File: config.mk
export PLATFORM = ihp-sg13g2
export DESIGN_NAME = uart_receiver_ash_flat
export DESIGN_NICKNAME = d
export VERILOG_FILES = /design/src/rtl/uart_receiver_ash_if.sv /design/src/rtl/uart_receiver_ash.sv /design/src/flat_wrapper.sv
export SDC_FILE = /design/constraint.sdc
export NUM_CORES = 1
export LEC_CHECK = 0
export ABC_AREA = 1
export BUFFER_PORTS_ARGS = -buffer_cell sg13g2_buf_1
export CAP_MARGIN = 30
export CORE_MARGIN = 25
export CORE_UTILIZATION = 43
export CTS_BUF_LIST = sg13g2_buf_2 sg13g2_buf_4 sg13g2_buf_8
export CTS_CLUSTER_SIZE = 6
export DETAILED_ROUTE_END_ITERATION = 12
export PLACE_DENSITY = 0.69
export SYNTH_ARGS = -nofsm -noshare
export SYNTH_HDL_FRONTEND = slang
export SYNTH_SLANG_ARGS = --single-unit
File: constraint.sdc
create_clock -name clk -period 1.96 [get_ports clk]
set_input_delay 0.392 -clock clk [delete_from_list [all_inputs] [get_ports clk]]
set_output_delay 0.392 -clock clk [all_outputs]
set_load 0.05 [all_outputs]
File: src/rtl/uart_receiver_ash_if.sv
// Receiver-side signal bundle: serial line in, received byte and status out.
// master = receiver, slave = line driver / consumer.
interface uart_receiver_ash_if;
  logic       RXD;
  logic [7:0] RX_Data;
  logic       data_valid;
  logic       parity_error;
  logic       framing_error;
  logic       busy;

  modport master (input RXD, output RX_Data, data_valid, parity_error, framing_error, busy);
  modport slave  (output RXD, input RX_Data, data_valid, parity_error, framing_error, busy);
endinterface

File: src/rtl/uart_receiver_ash.sv
// UART receiver: start, 8 data bits LSB first, even parity, stop.
// Samples once per bit at the mid-point found from the start-bit edge.
module uart_receiver_ash #(
  parameter int CLKS_PER_BIT = 16
) (
  input  logic                 clk,
  input  logic                 reset,
  uart_receiver_ash_if.master  rx
);
  localparam int HALF = (CLKS_PER_BIT - 1) / 2;
  localparam int CW   = (CLKS_PER_BIT > 1) ? $clog2(CLKS_PER_BIT) : 1;
  localparam logic [CW-1:0] LAST   = CW'(CLKS_PER_BIT - 1);
  localparam logic [CW-1:0] HALF_C = CW'(HALF);

  typedef enum logic [2:0] {S_IDLE, S_START, S_DATA, S_PARITY, S_STOP, S_RECOVER} state_t;

  state_t        r_state, w_next;
  logic [1:0]    r_sync;
  logic [CW-1:0] r_cnt, w_cnt_nxt;
  logic [2:0]    r_idx, w_idx_nxt;
  logic [7:0]    r_shift, r_data;
  logic          r_par, r_dv, r_pe, r_fe;
  logic          w_rx_s, w_bit_done, w_shift_en, w_par_en, w_stop_en;

  assign w_rx_s     = r_sync[1];
  assign w_bit_done = (r_cnt == LAST);

  always_ff @(posedge clk or posedge reset) begin
    if (reset) begin
      r_state <= S_IDLE;
      r_cnt   <= '0;
      r_idx   <= '0;
    end else begin
      r_state <= w_next;
      r_cnt   <= w_cnt_nxt;
      r_idx   <= w_idx_nxt;
    end
  end

  always_comb begin
    w_next     = r_state;
    w_cnt_nxt  = r_cnt;
    w_idx_nxt  = r_idx;
    w_shift_en = 1'b0;
    w_par_en   = 1'b0;
    w_stop_en  = 1'b0;
    case (r_state)
      S_IDLE: if (!w_rx_s) begin
        // With HALF==0 the first low cycle is itself the start sample.
        if (HALF == 0) begin
          w_next    = S_DATA;
          w_cnt_nxt = '0;
          w_idx_nxt = '0;
        end else begin
          w_next    = S_START;
          w_cnt_nxt = CW'(1);
        end
      end
      S_START: begin
        if (r_cnt == HALF_C) begin
          w_cnt_nxt = '0;
          w_idx_nxt = '0;
          w_next    = w_rx_s ? S_IDLE : S_DATA;
        end else begin
          w_cnt_nxt = r_cnt + CW'(1);
        end
      end
      S_DATA: begin
        if (w_bit_done) begin
          w_shift_en = 1'b1;
          w_cnt_nxt  = '0;
          if (r_idx == 3'd7) w_next = S_PARITY;
          else               w_idx_nxt = r_idx + 3'd1;
        end else begin
          w_cnt_nxt = r_cnt + CW'(1);
        end
      end
      S_PARITY: begin
        if (w_bit_done) begin
          w_par_en  = 1'b1;
          w_cnt_nxt = '0;
          w_next    = S_STOP;
        end else begin
          w_cnt_nxt = r_cnt + CW'(1);
        end
      end
      S_STOP: begin
        if (w_bit_done) begin
          w_stop_en = 1'b1;
          w_cnt_nxt = '0;
          w_next    = w_rx_s ? S_IDLE : S_RECOVER;
        end else begin
          w_cnt_nxt = r_cnt + CW'(1);
        end
      end
      S_RECOVER: if (w_rx_s) w_next = S_IDLE;
      default: w_next = S_IDLE;
    endcase
  end

  // Synchroniser resets high so releasing reset never looks like a start edge.
  always_ff @(posedge clk or posedge reset) begin
    if (reset) begin
      r_sync  <= 2'b11;
      r_shift <= '0;
      r_par   <= 1'b0;
      r_data  <= '0;
      r_dv    <= 1'b0;
      r_pe    <= 1'b0;
      r_fe    <= 1'b0;
    end else begin
      r_sync <= {r_sync[0], rx.RXD};
      r_dv   <= w_stop_en;
      if (w_shift_en) r_shift[r_idx] <= w_rx_s;
      if (w_par_en)   r_par <= w_rx_s;
      if (w_stop_en) begin
        r_data <= r_shift;
        r_pe   <= (^r_shift) ^ r_par;
        r_fe   <= ~w_rx_s;
      end
    end
  end

  assign rx.RX_Data       = r_data;
  assign rx.data_valid    = r_dv;
  assign rx.parity_error  = r_pe;
  assign rx.framing_error = r_fe;
  assign rx.busy          = (r_state != S_IDLE);
endmodule

File: src/flat_wrapper.sv
// flat-port wrapper written by rule: the top's interface ports become plain ports
module uart_receiver_ash_flat 
#(
  parameter int CLKS_PER_BIT = 16
)
  (clk, reset, rx_RXD, rx_RX_Data, rx_data_valid, rx_parity_error, rx_framing_error, rx_busy);
  uart_receiver_ash_if rx_i ();
  input  logic clk;
  input  logic reset;
  input wire logic [$bits(rx_i.RXD)-1:0] rx_RXD;
  output wire logic [$bits(rx_i.RX_Data)-1:0] rx_RX_Data;
  output wire logic [$bits(rx_i.data_valid)-1:0] rx_data_valid;
  output wire logic [$bits(rx_i.parity_error)-1:0] rx_parity_error;
  output wire logic [$bits(rx_i.framing_error)-1:0] rx_framing_error;
  output wire logic [$bits(rx_i.busy)-1:0] rx_busy;
  assign rx_i.RXD = rx_RXD;
  assign rx_RX_Data = rx_i.RX_Data;
  assign rx_data_valid = rx_i.data_valid;
  assign rx_parity_error = rx_i.parity_error;
  assign rx_framing_error = rx_i.framing_error;
  assign rx_busy = rx_i.busy;
  uart_receiver_ash #(.CLKS_PER_BIT(CLKS_PER_BIT)) u_core (.clk(clk), .reset(reset), .rx(rx_i));
endmodule
==> flow_summary.ini, run 1 <==
[status]
status = completed

[synthesis]
synth_cell_types = 22
synth.ff_latch_count = 32
syn_area_per_cell_um2 = 16.08
mappedNetlistNets = 177
synth.yosys.warnings = 1
post_synth_inst_count = 174
post_synth_instance_area_um2 = 2798
synth.yosys.seq_area_share_pct = 56.03
top_flip_flop_cell_by_instance_count_after_synthesis = sg13g2_dfrbpq_1

[detailed_routing]
routed-via-count = 1203
drcViolationCount = 0
route.final.wire_length_mm = 4.177
post_drt_wl_per_cell_um = 20.68
detail_route.iter0.violations = 72
drt_first_pass_iters = 4
route.detailed.vias_per_inst = 5.955
antenna_left = 0

[critical_path]
crit_end = rx_busy
cp_cell_sequence = inv_1 > nand3_1 > buf_1
worstReg2RegStart = u_core.r_state[0]
crit_path_max_fanout = 7
critical_path_depth = 3
setup_slack_on_the_worst_flop_to_flop_path_ps = 680
worst_r2r_path_depth = 7
critical_path.slowest_cell = sg13g2_dfrbpq_1
crit_path_start_kind = register
top_cell_family_by_delay_on_the_critical_path = buffers and inverters
timing.critical_path.from = u_core.r_state[2]
timing.critical_path.required_ps = 1570
critical_path_buffers_and_inverters = 2
reg2reg_to = u_core.rx.framing_error
crit_path_kind = reg2out
cp-end-kind = output pin
cp_data_arrival_time_ps = 940
cp_slowest_stage_delay_ps = 230

[sta]
drv_fanout = 0
slew_headroom_pct = 89.70
timing_worst_slew_pin_value_ps = 258.2
clock.fmax_mhz = 753.2
worst_setup_slack_after_layout_ps = 632.3
finalHoldViolCount = 0
fin_worst_skew_ps = 3.780
finalSetupViolations = 0
slew_viol_final = 0
rsz0062_at_grt = no
fin_tns_setup_ps = 0
layout_worst_path_cycle_share_pct = 67.74
post-route-min-period_ps = 1328

[cts]
worst_setup_hold_path_clk_slew_ps = 40
cts_max_path_bufs = 2
setup_buffers_after_cts = 0
cts_root_buf = sg13g2_buf_4
cts_buffers = 9
tritoncts_clock_tree = done
post_cts_resize_count = 0
cts.sink_count = 32
cts.htree.levels = 3
worstSkewPairLatency_ps = 220
cts-hold-fix-buffers = 0

[floorplan]
die_width_um = 130.7
rows = 20
design.portCount = 15
dieHeight_um = 130.7
core_um2 = 6060
well_tap_count = 0
initial_core_util_pct = 46.17
floorplan.die_area_um2 = 17070

[place]
numPortBuffers = 14
placed_area_um2 = 2936
preCtsSetupSlack_ps = 691.6
dp.final_hpwl_mm = 3.191
place_congestion = 0.4655

[final_layout]
count_of_nets_after_finishing = 207
layout-area-overhead-vs-synth_pct = 9.598
n_antenna_cell = 0
finish.instance_area_um2 = 3066
drive_gt1_share_pct = 10.89

[global_routing]
gr-max-usage-layer = Metal2
pin_count_of_the_biggest_net_entering_global_routing = 9
global_route.usage.metal4_pct = 0
grt_util_all_layers_pct = 3.634
grt_overflow = 0
groute.layer.metal2.usage_pct = 8.862
grt_pass1_wl_mm = 6.861
grt_util_metal3_pct = 5.978
first_global_vias = 1230
antenna_found_initial = 0

[pwr]
power.combinational.fraction_pct = 19.1
swShare_pct = 23.99
max-vdd-ir-drop_uv = 4169
intPower_mw = 1.246
power_dens_cells_nw_per_um2 = 534.8
clock_group_share_of_total_power_pct = 18.8
leakage_power_figure_nw = 195.8
net-switching-power_mw = 0.3934
pwr-share-seq_pct = 62.1

[worst_hold_path]
timing.hold.worst.class = reg2reg

[flow_run]
drv.max_cap_violation_count = 0
worst min path at each step:
stage / startpoint / depth (start not counted) / end / slack [ps]
3_3_place_gp: u_core.r_sync[0] / 0 / u_core.r_sync[1] / 180
2_1_floorplan: u_core.r_sync[0] / 0 / u_core.r_sync[1] / 180
5_1_grt: u_core.r_sync[0] / 0 / u_core.r_sync[1] / 200
6_report: u_core.r_sync[0] / 0 / u_core.r_sync[1] / 190
4_1_cts: u_core.r_sync[0] / 0 / u_core.r_sync[1] / 200
3_5_place_dp: u_core.r_sync[0] / 0 / u_core.r_sync[1] / 190
worst reg2reg max path, stage delays in order, from the launching register on:
cell	delay [ps]
sg13g2_dfrbpq_1	230
sg13g2_inv_1	70
sg13g2_nand3_1	170
sg13g2_nor2_2	180
sg13g2_buf_1	170
sg13g2_buf_1	160
sg13g2_inv_1	80
sg13g2_o21ai_1	100
state kept, by name (all words and copies together) (netlist names):
| name | count |
|---|---|
| u_core.r_idx | 3 |
| u_core.rx.data_valid | 1 |
| u_core.r_par | 1 |
| u_core.rx.framing_error | 1 |
| u_core.r_cnt | 4 |
| u_core.r_shift | 8 |
| u_core.rx.parity_error | 1 |
| u_core.rx.RX_Data | 8 |
| u_core.r_state | 3 |
| u_core.r_sync | 2 |
stage by stage:
step	utilization [%]	total power, mW	hold slack [ps]	cells
floorplan	-	1.273	183.6	174
global placement	48.44	1.330	183.9	193
detailed placement	48.44	1.341	185.6	193
CTS	50.60	1.651	195.5	202
global route	50.60	1.723	202.2	202
finish	50.60	1.640	194.0	202
metal layers:
layer	vias to the layer above	wire length, µm
Metal2	519	2218
Metal3	32	1831
Metal5	-	0
Metal1	652	-
Metal4	0	127
synthesized netlist by cell type (3+ instances only):
| master | instances | area, µm² |
|---|---|---|
| sg13g2_nor3_2 | 4 | 65.32 |
| sg13g2_dfrbpq_1 | 32 | 1568 |
| sg13g2_nand3_1 | 17 | 154.2 |
| sg13g2_xnor2_1 | 3 | 43.55 |
| sg13g2_a21oi_1 | 11 | 99.79 |
| sg13g2_nand2_1 | 36 | 261.3 |
| sg13g2_inv_1 | 20 | 108.9 |
| sg13g2_mux2_1 | 4 | 72.58 |
| sg13g2_nor3_1 | 4 | 36.29 |
| sg13g2_inv_2 | 4 | 29.03 |
| sg13g2_nor2_1 | 10 | 72.58 |
| sg13g2_o21ai_1 | 15 | 136.1 |
power by group through the flow:
stage          clock (mW)  sequential [mW]  combinational (mW)
4_1_cts             0.318             1.02               0.315
3_3_place_gp            0             1.02               0.306
2_1_floorplan           0             1.03               0.243
5_1_grt             0.343             1.02               0.356
6_report            0.308             1.02               0.314
3_5_place_dp            0             1.03               0.313
area by class of cell:
cell class                 count  area (µm²)
clock buffer                   9       130.6
fill                         364        2994
inverter                      24       137.9
multi-input combinational    116        1076
sequential                    32        1568
timing repair buffer          21       154.2
logic make-up after synthesis:
group | Yosys count | share of synthesized area (%)
and+or+nand+nor | 78 | 23.67
DFF | 32 | 56.03
AOI/OAI and AO/OA | 30 | 10.11
buffers and inverters | 26 | 5.512
xor gates and xnor gates | 4 | 2.075
muxes | 4 | 2.594
cell usage in the layout (no fill, tap or decap), drive strengths merged, types with 3 or more instances in the layout:
cell type / count
nand2: 38
dfrbpq: 32
buf: 30
inv: 24
nand3: 17
o21ai: 15
a21oi: 11
nor2: 11
nor3: 8
mux2: 4
xnor2: 3
Power figures use the tool's default switching activity.
==> inputs of run 2 (changes only) <==
clock period = 1.4 ns   (was 1.96 ns; I/O delays follow)
==> run 2 against run 1 <==
Sequential power up 40%. Final cell count unchanged. Combinational power up 39%. Largest cell class unchanged. Critical endpoint unchanged. First-iteration DRC count down 9.7%.
==> flow_summary.ini, run 2 (synthesis results as in run 1) <==
[status]
status = completed

[critical_path]
crit_path_kind = reg2out
critical_path.slowest_cell = sg13g2_dfrbpq_1
worst_r2r_path_depth = 6
crit_end = rx_busy
reg2reg_to = u_core.rx.RX_Data[6]
crit_path_max_fanout = 7
cp_cell_sequence = inv_1 > nand3_1 > buf_1
cp_data_arrival_time_ps = 970
crit_path_start_kind = register
cp_slowest_stage_delay_ps = 240
worstReg2RegStart = u_core.r_cnt[1]
setup_slack_on_the_worst_flop_to_flop_path_ps = 270
cp-end-kind = output pin
timing.critical_path.from = u_core.r_state[2]
timing.critical_path.required_ps = 1120

[floorplan]
well_tap_count = 0
rows = 20
design.portCount = 15
die_width_um = 130.7
dieHeight_um = 130.7
floorplan.die_area_um2 = 17070
initial_core_util_pct = 46.17
core_um2 = 6060

[cts]
cts_max_path_bufs = 2
worst_setup_hold_path_clk_slew_ps = 40
post_cts_resize_count = 0
worstSkewPairLatency_ps = 220
setup_buffers_after_cts = 0
cts.sink_count = 32
tritoncts_clock_tree = done
cts_buffers = 9
cts.htree.levels = 3
cts-hold-fix-buffers = 0
cts_root_buf = sg13g2_buf_4

[final_layout]
layout-area-overhead-vs-synth_pct = 9.598
fin_util_pct = 50.60
layout_common_cells = 36 x sg13g2_nand2_1, 32 x sg13g2_dfrbpq_1, 20 x sg13g2_inv_1, 20 x sg13g2_buf_1, 17 x sg13g2_nand3_1
n_antenna_cell = 0
layout.cells.most_common = sg13g2_nand2_1
drive_gt1_share_pct = 10.89
count_of_nets_after_finishing = 207

[sta]
layout_worst_path_cycle_share_pct = 89.44
finalHoldViolCount = 0
timing_worst_slew_pin_value_ps = 228.4
finalSetupViolations = 0
rsz0062_at_grt = no
post-route-min-period_ps = 1252
fin_worst_skew_ps = 4.567
fin_tns_setup_ps = 0
hold-worst-slack_ps = 167.3
clock.fmax_mhz = 798.6
drv_fanout = 0
slew_viol_final = 0
slew_headroom_pct = 90.89

[pwr]
max-vdd-ir-drop_uv = 7947
leakage_power_figure_nw = 197.0
power_dens_cells_nw_per_um2 = 746.7

[detailed_routing]
post_drt_wl_per_cell_um = 19.76
route.detailed.vias_per_inst = 5.703
drt_first_pass_iters = 4
drcViolationCount = 0
detail_route.iter0.violations = 65
route.final.wire_length_mm = 3.991
routed-via-count = 1152
antenna_left = 0

[place]
numPortBuffers = 14
place_congestion = 0.4628
dp.final_hpwl_mm = 3.188

[worst_hold_path]
timing.hold.worst.class = in2reg

[global_routing]
first_global_vias = 1123
grt_pass1_wl_mm = 6.458
grt_util_all_layers_pct = 3.421
antenna_found_initial = 0
pin_count_of_the_biggest_net_entering_global_routing = 9
grt_overflow = 0

[flow_run]
drv.max_cap_violation_count = 0
-- run 2: final cells by class --
type                            instances  area, µm²
Clock buffer                            9      130.6
Fill cell                             357       2994
Inverter                               24      137.9
Multi-Input combinational cell        116       1076
Sequential cell                        32       1568
Timing Repair Buffer                   21      154.2
-- run 2: how the worst min path moves through the flow --
stage	end	depth (start not counted)	startpoint
after floorplan	u_core.r_sync[1]	0	u_core.r_sync[0]
after global routing	u_core.r_sync[0]	2	rx_RXD
after CTS	u_core.r_sync[0]	2	rx_RXD
final	u_core.r_sync[0]	2	rx_RXD
after global placement	u_core.r_sync[1]	0	u_core.r_sync[0]
after detailed placement	u_core.r_sync[1]	0	u_core.r_sync[0]
-- run 2: worst max-delay path: cells and delay by family (launching register included) --
kind | cells | cell delay (ps)
buf+inv | 2 | 320
flops | 1 | 240
simple gates | 1 | 200
-- run 2: stage by stage --
| stage | std cells | area, µm² | power, mW | setup WS [ps] |
|---|---|---|---|---|
| finish | 202 | 3066 | 2.290 | 147.9 |
| floorplan | 174 | 2798 | 1.783 | 111.5 |
| CTS | 202 | 3066 | 2.310 | 139.9 |
| global route | 202 | 3066 | 2.407 | 47.33 |
| global placement | 193 | 2936 | 1.861 | 333.4 |
| detailed placement | 193 | 2936 | 1.880 | 282.0 |
-- run 2: power breakdown --
part	switching, mW	total, mW	internal, mW
Clock	0.190	0.424	0.234
Sequential	0.0538	1.43	1.37
Combinational	0.301	0.437	0.136
Total	0.544	2.29	1.75
-- run 2: per-layer routing --
layer | GRT usage, % | up-vias | routed length, µm
Metal1 | - | 655 | -
Metal3 | 6.080 | 11 | 1861
Metal4 | 0 | 0 | 32
Metal2 | 7.761 | 486 | 2097
Metal5 | 0 | - | 0
==> inputs of run 3 (changes only) <==
CORE_UTILIZATION = 40   (was 43)
CTS_CLUSTER_SIZE = not set   (was 6)
PLACE_DENSITY = 0.65   (was 0.69)
==> run 3 against run 2 <==
Final cell count is 0.50% higher. Global-route usage up 0.079 points. Via count increased by 2.8%. Clock-buffer cell count did not move. Largest cell class unchanged. Critical endpoint unchanged. Clock skew up 2.3 ps. Sequential share of layout area down 0.091 points. Sequential cell count unchanged. Total power is 0.59% higher.
==> flow_summary.ini, run 3 (synthesis results as in run 1) <==
[cts]
cts.htree.levels = 3
cts_max_path_bufs = 2
cts.sink_count = 32
tritoncts_clock_tree = done
post_cts_resize_count = 0
cts_root_buf = sg13g2_buf_4
setup_buffers_after_cts = 0
worstSkewPairLatency_ps = 220
worst_setup_hold_path_clk_slew_ps = 40
cts_buffers = 9
cts-hold-fix-buffers = 0

[floorplan]
rows = 21
floorplan.die_area_um2 = 17860
dieHeight_um = 133.6
core_um2 = 6592
initial_core_util_pct = 42.44
die_width_um = 133.6
well_tap_count = 0
design.portCount = 15

[critical_path]
crit_path_kind = reg2out
cp-end-kind = output pin
top_cell_family_by_delay_on_the_critical_path = buffers and inverters
crit_path_start_kind = register
cp_slowest_stage_delay_ps = 230
cp_data_arrival_time_ps = 950
critical_path_buffers_and_inverters = 2
cp_cell_sequence = inv_1 > nand3_1 > buf_1
timing.critical_path.required_ps = 1120
critical_path.slowest_cell = sg13g2_dfrbpq_1
crit_path_max_fanout = 7

[flow_run]
drv.max_cap_violation_count = 0

[pwr]
power_dens_cells_nw_per_um2 = 749.8
pwr-share-seq_pct = 61.8
leakage_power_figure_nw = 227.5
clock_group_share_of_total_power_pct = 18.9
intPower_mw = 1.745
power_mw = 2.303
max-vdd-ir-drop_uv = 5036
net-switching-power_mw = 0.5581
power.combinational.fraction_pct = 19.2
swShare_pct = 24.23

[sta]
finalSetupViolations = 0
drv_fanout = 0
layout_worst_path_cycle_share_pct = 88.20
timing_worst_slew_pin_value_ps = 223.1
slew_headroom_pct = 91.10
slew_viol_final = 0
post-route-min-period_ps = 1235
finalHoldViolCount = 0
rsz0062_at_grt = no
fin_worst_skew_ps = 6.853
clock.fmax_mhz = 809.9
fin_tns_setup_ps = 0
hold-worst-slack_ps = 167.6

[final_layout]
n_antenna_cell = 0
final-instance-count-excl-fill = 203
layout.cells.most_common = sg13g2_nand2_1
layout-area-overhead-vs-synth_pct = 9.792
count_of_nets_after_finishing = 208
drive_gt1_share_pct = 10.34
layout_common_cells = 36 x sg13g2_nand2_1, 32 x sg13g2_dfrbpq_1, 22 x sg13g2_buf_1

[global_routing]
first_global_vias = 1120
grt_pass1_wl_mm = 6.753
pin_count_of_the_biggest_net_entering_global_routing = 9
grt_util_all_layers_pct = 3.500
antenna_found_initial = 0
grt_overflow = 0

[detailed_routing]
post_drt_wl_per_cell_um = 20.81
detail_route.iter0.violations = 63
drt_first_pass_iters = 4
antenna_left = 0
drcViolationCount = 0
route.detailed.vias_per_inst = 5.833
routed-via-count = 1184
route.final.wire_length_mm = 4.224

[place]
dpl.cell_count = 194
numPortBuffers = 14
dp.final_hpwl_mm = 3.284
place_congestion = 0.4955

[worst_hold_path]
timing.hold.worst.class = in2reg

[status]
status = completed
-- run 3: cell count changes in the layout (fill, tap and decap cells not counted) --
cell	delta
sg13g2_buf_1	+2
sg13g2_buf_2	-1
-- run 3: path summary, 6_finish.rpt --
kind                                        start           endpoint  slack [ps]  cells after the start
worst max-delay path            u_core.r_state[2]            rx_busy         170                      3
worst min register to register   u_core.r_sync[0]   u_core.r_sync[1]         200                      0
worst min-delay path                       rx_RXD   u_core.r_sync[0]         170                      2
worst max register to register  u_core.r_state[2]    u_core.r_cnt[2]         260                      8
max in group asynchronous                   reset  u_core.r_state[1]         800                      3
min in group asynchronous                   reset  u_core.r_shift[5]         480                      3
-- run 3: power groups by stage --
stage	combinational (mW)	clock, mW	sequential (mW)
detailed placement	0.443	0	1.44
global placement	0.429	0	1.44
global route	0.510	0.499	1.43
finish	0.443	0.436	1.42
floorplan	0.340	0	1.44
CTS	0.446	0.457	1.42
-- run 3: area by class of cell --
type / instances / area, µm²
Sequential cell: 32 / 1568
Clock buffer: 9 / 130.6
Fill cell: 407 / 3520
Inverter: 24 / 137.9
Multi-Input combinational cell: 116 / 1076
Timing Repair Buffer: 22 / 159.7
-- run 3: per-stage QoR --
step	worst slack (ps)	utilization (%)	area, µm²
after floorplan	111.5	-	2798
after global placement	286.3	44.62	2941
after detailed placement	284.3	44.62	2941
after CTS	150.1	46.60	3072
after global routing	50.24	46.60	3072
final	165.2	46.60	3072
-- run 3: layer usage --
layer   global-route usage, %  vias up  wire length (µm)
Metal1                      -      656                 -
Metal5                      0        -                 0
Metal4                      0        0                84
Metal3                  6.100       17              1969
Metal2                  8.100      511              2170
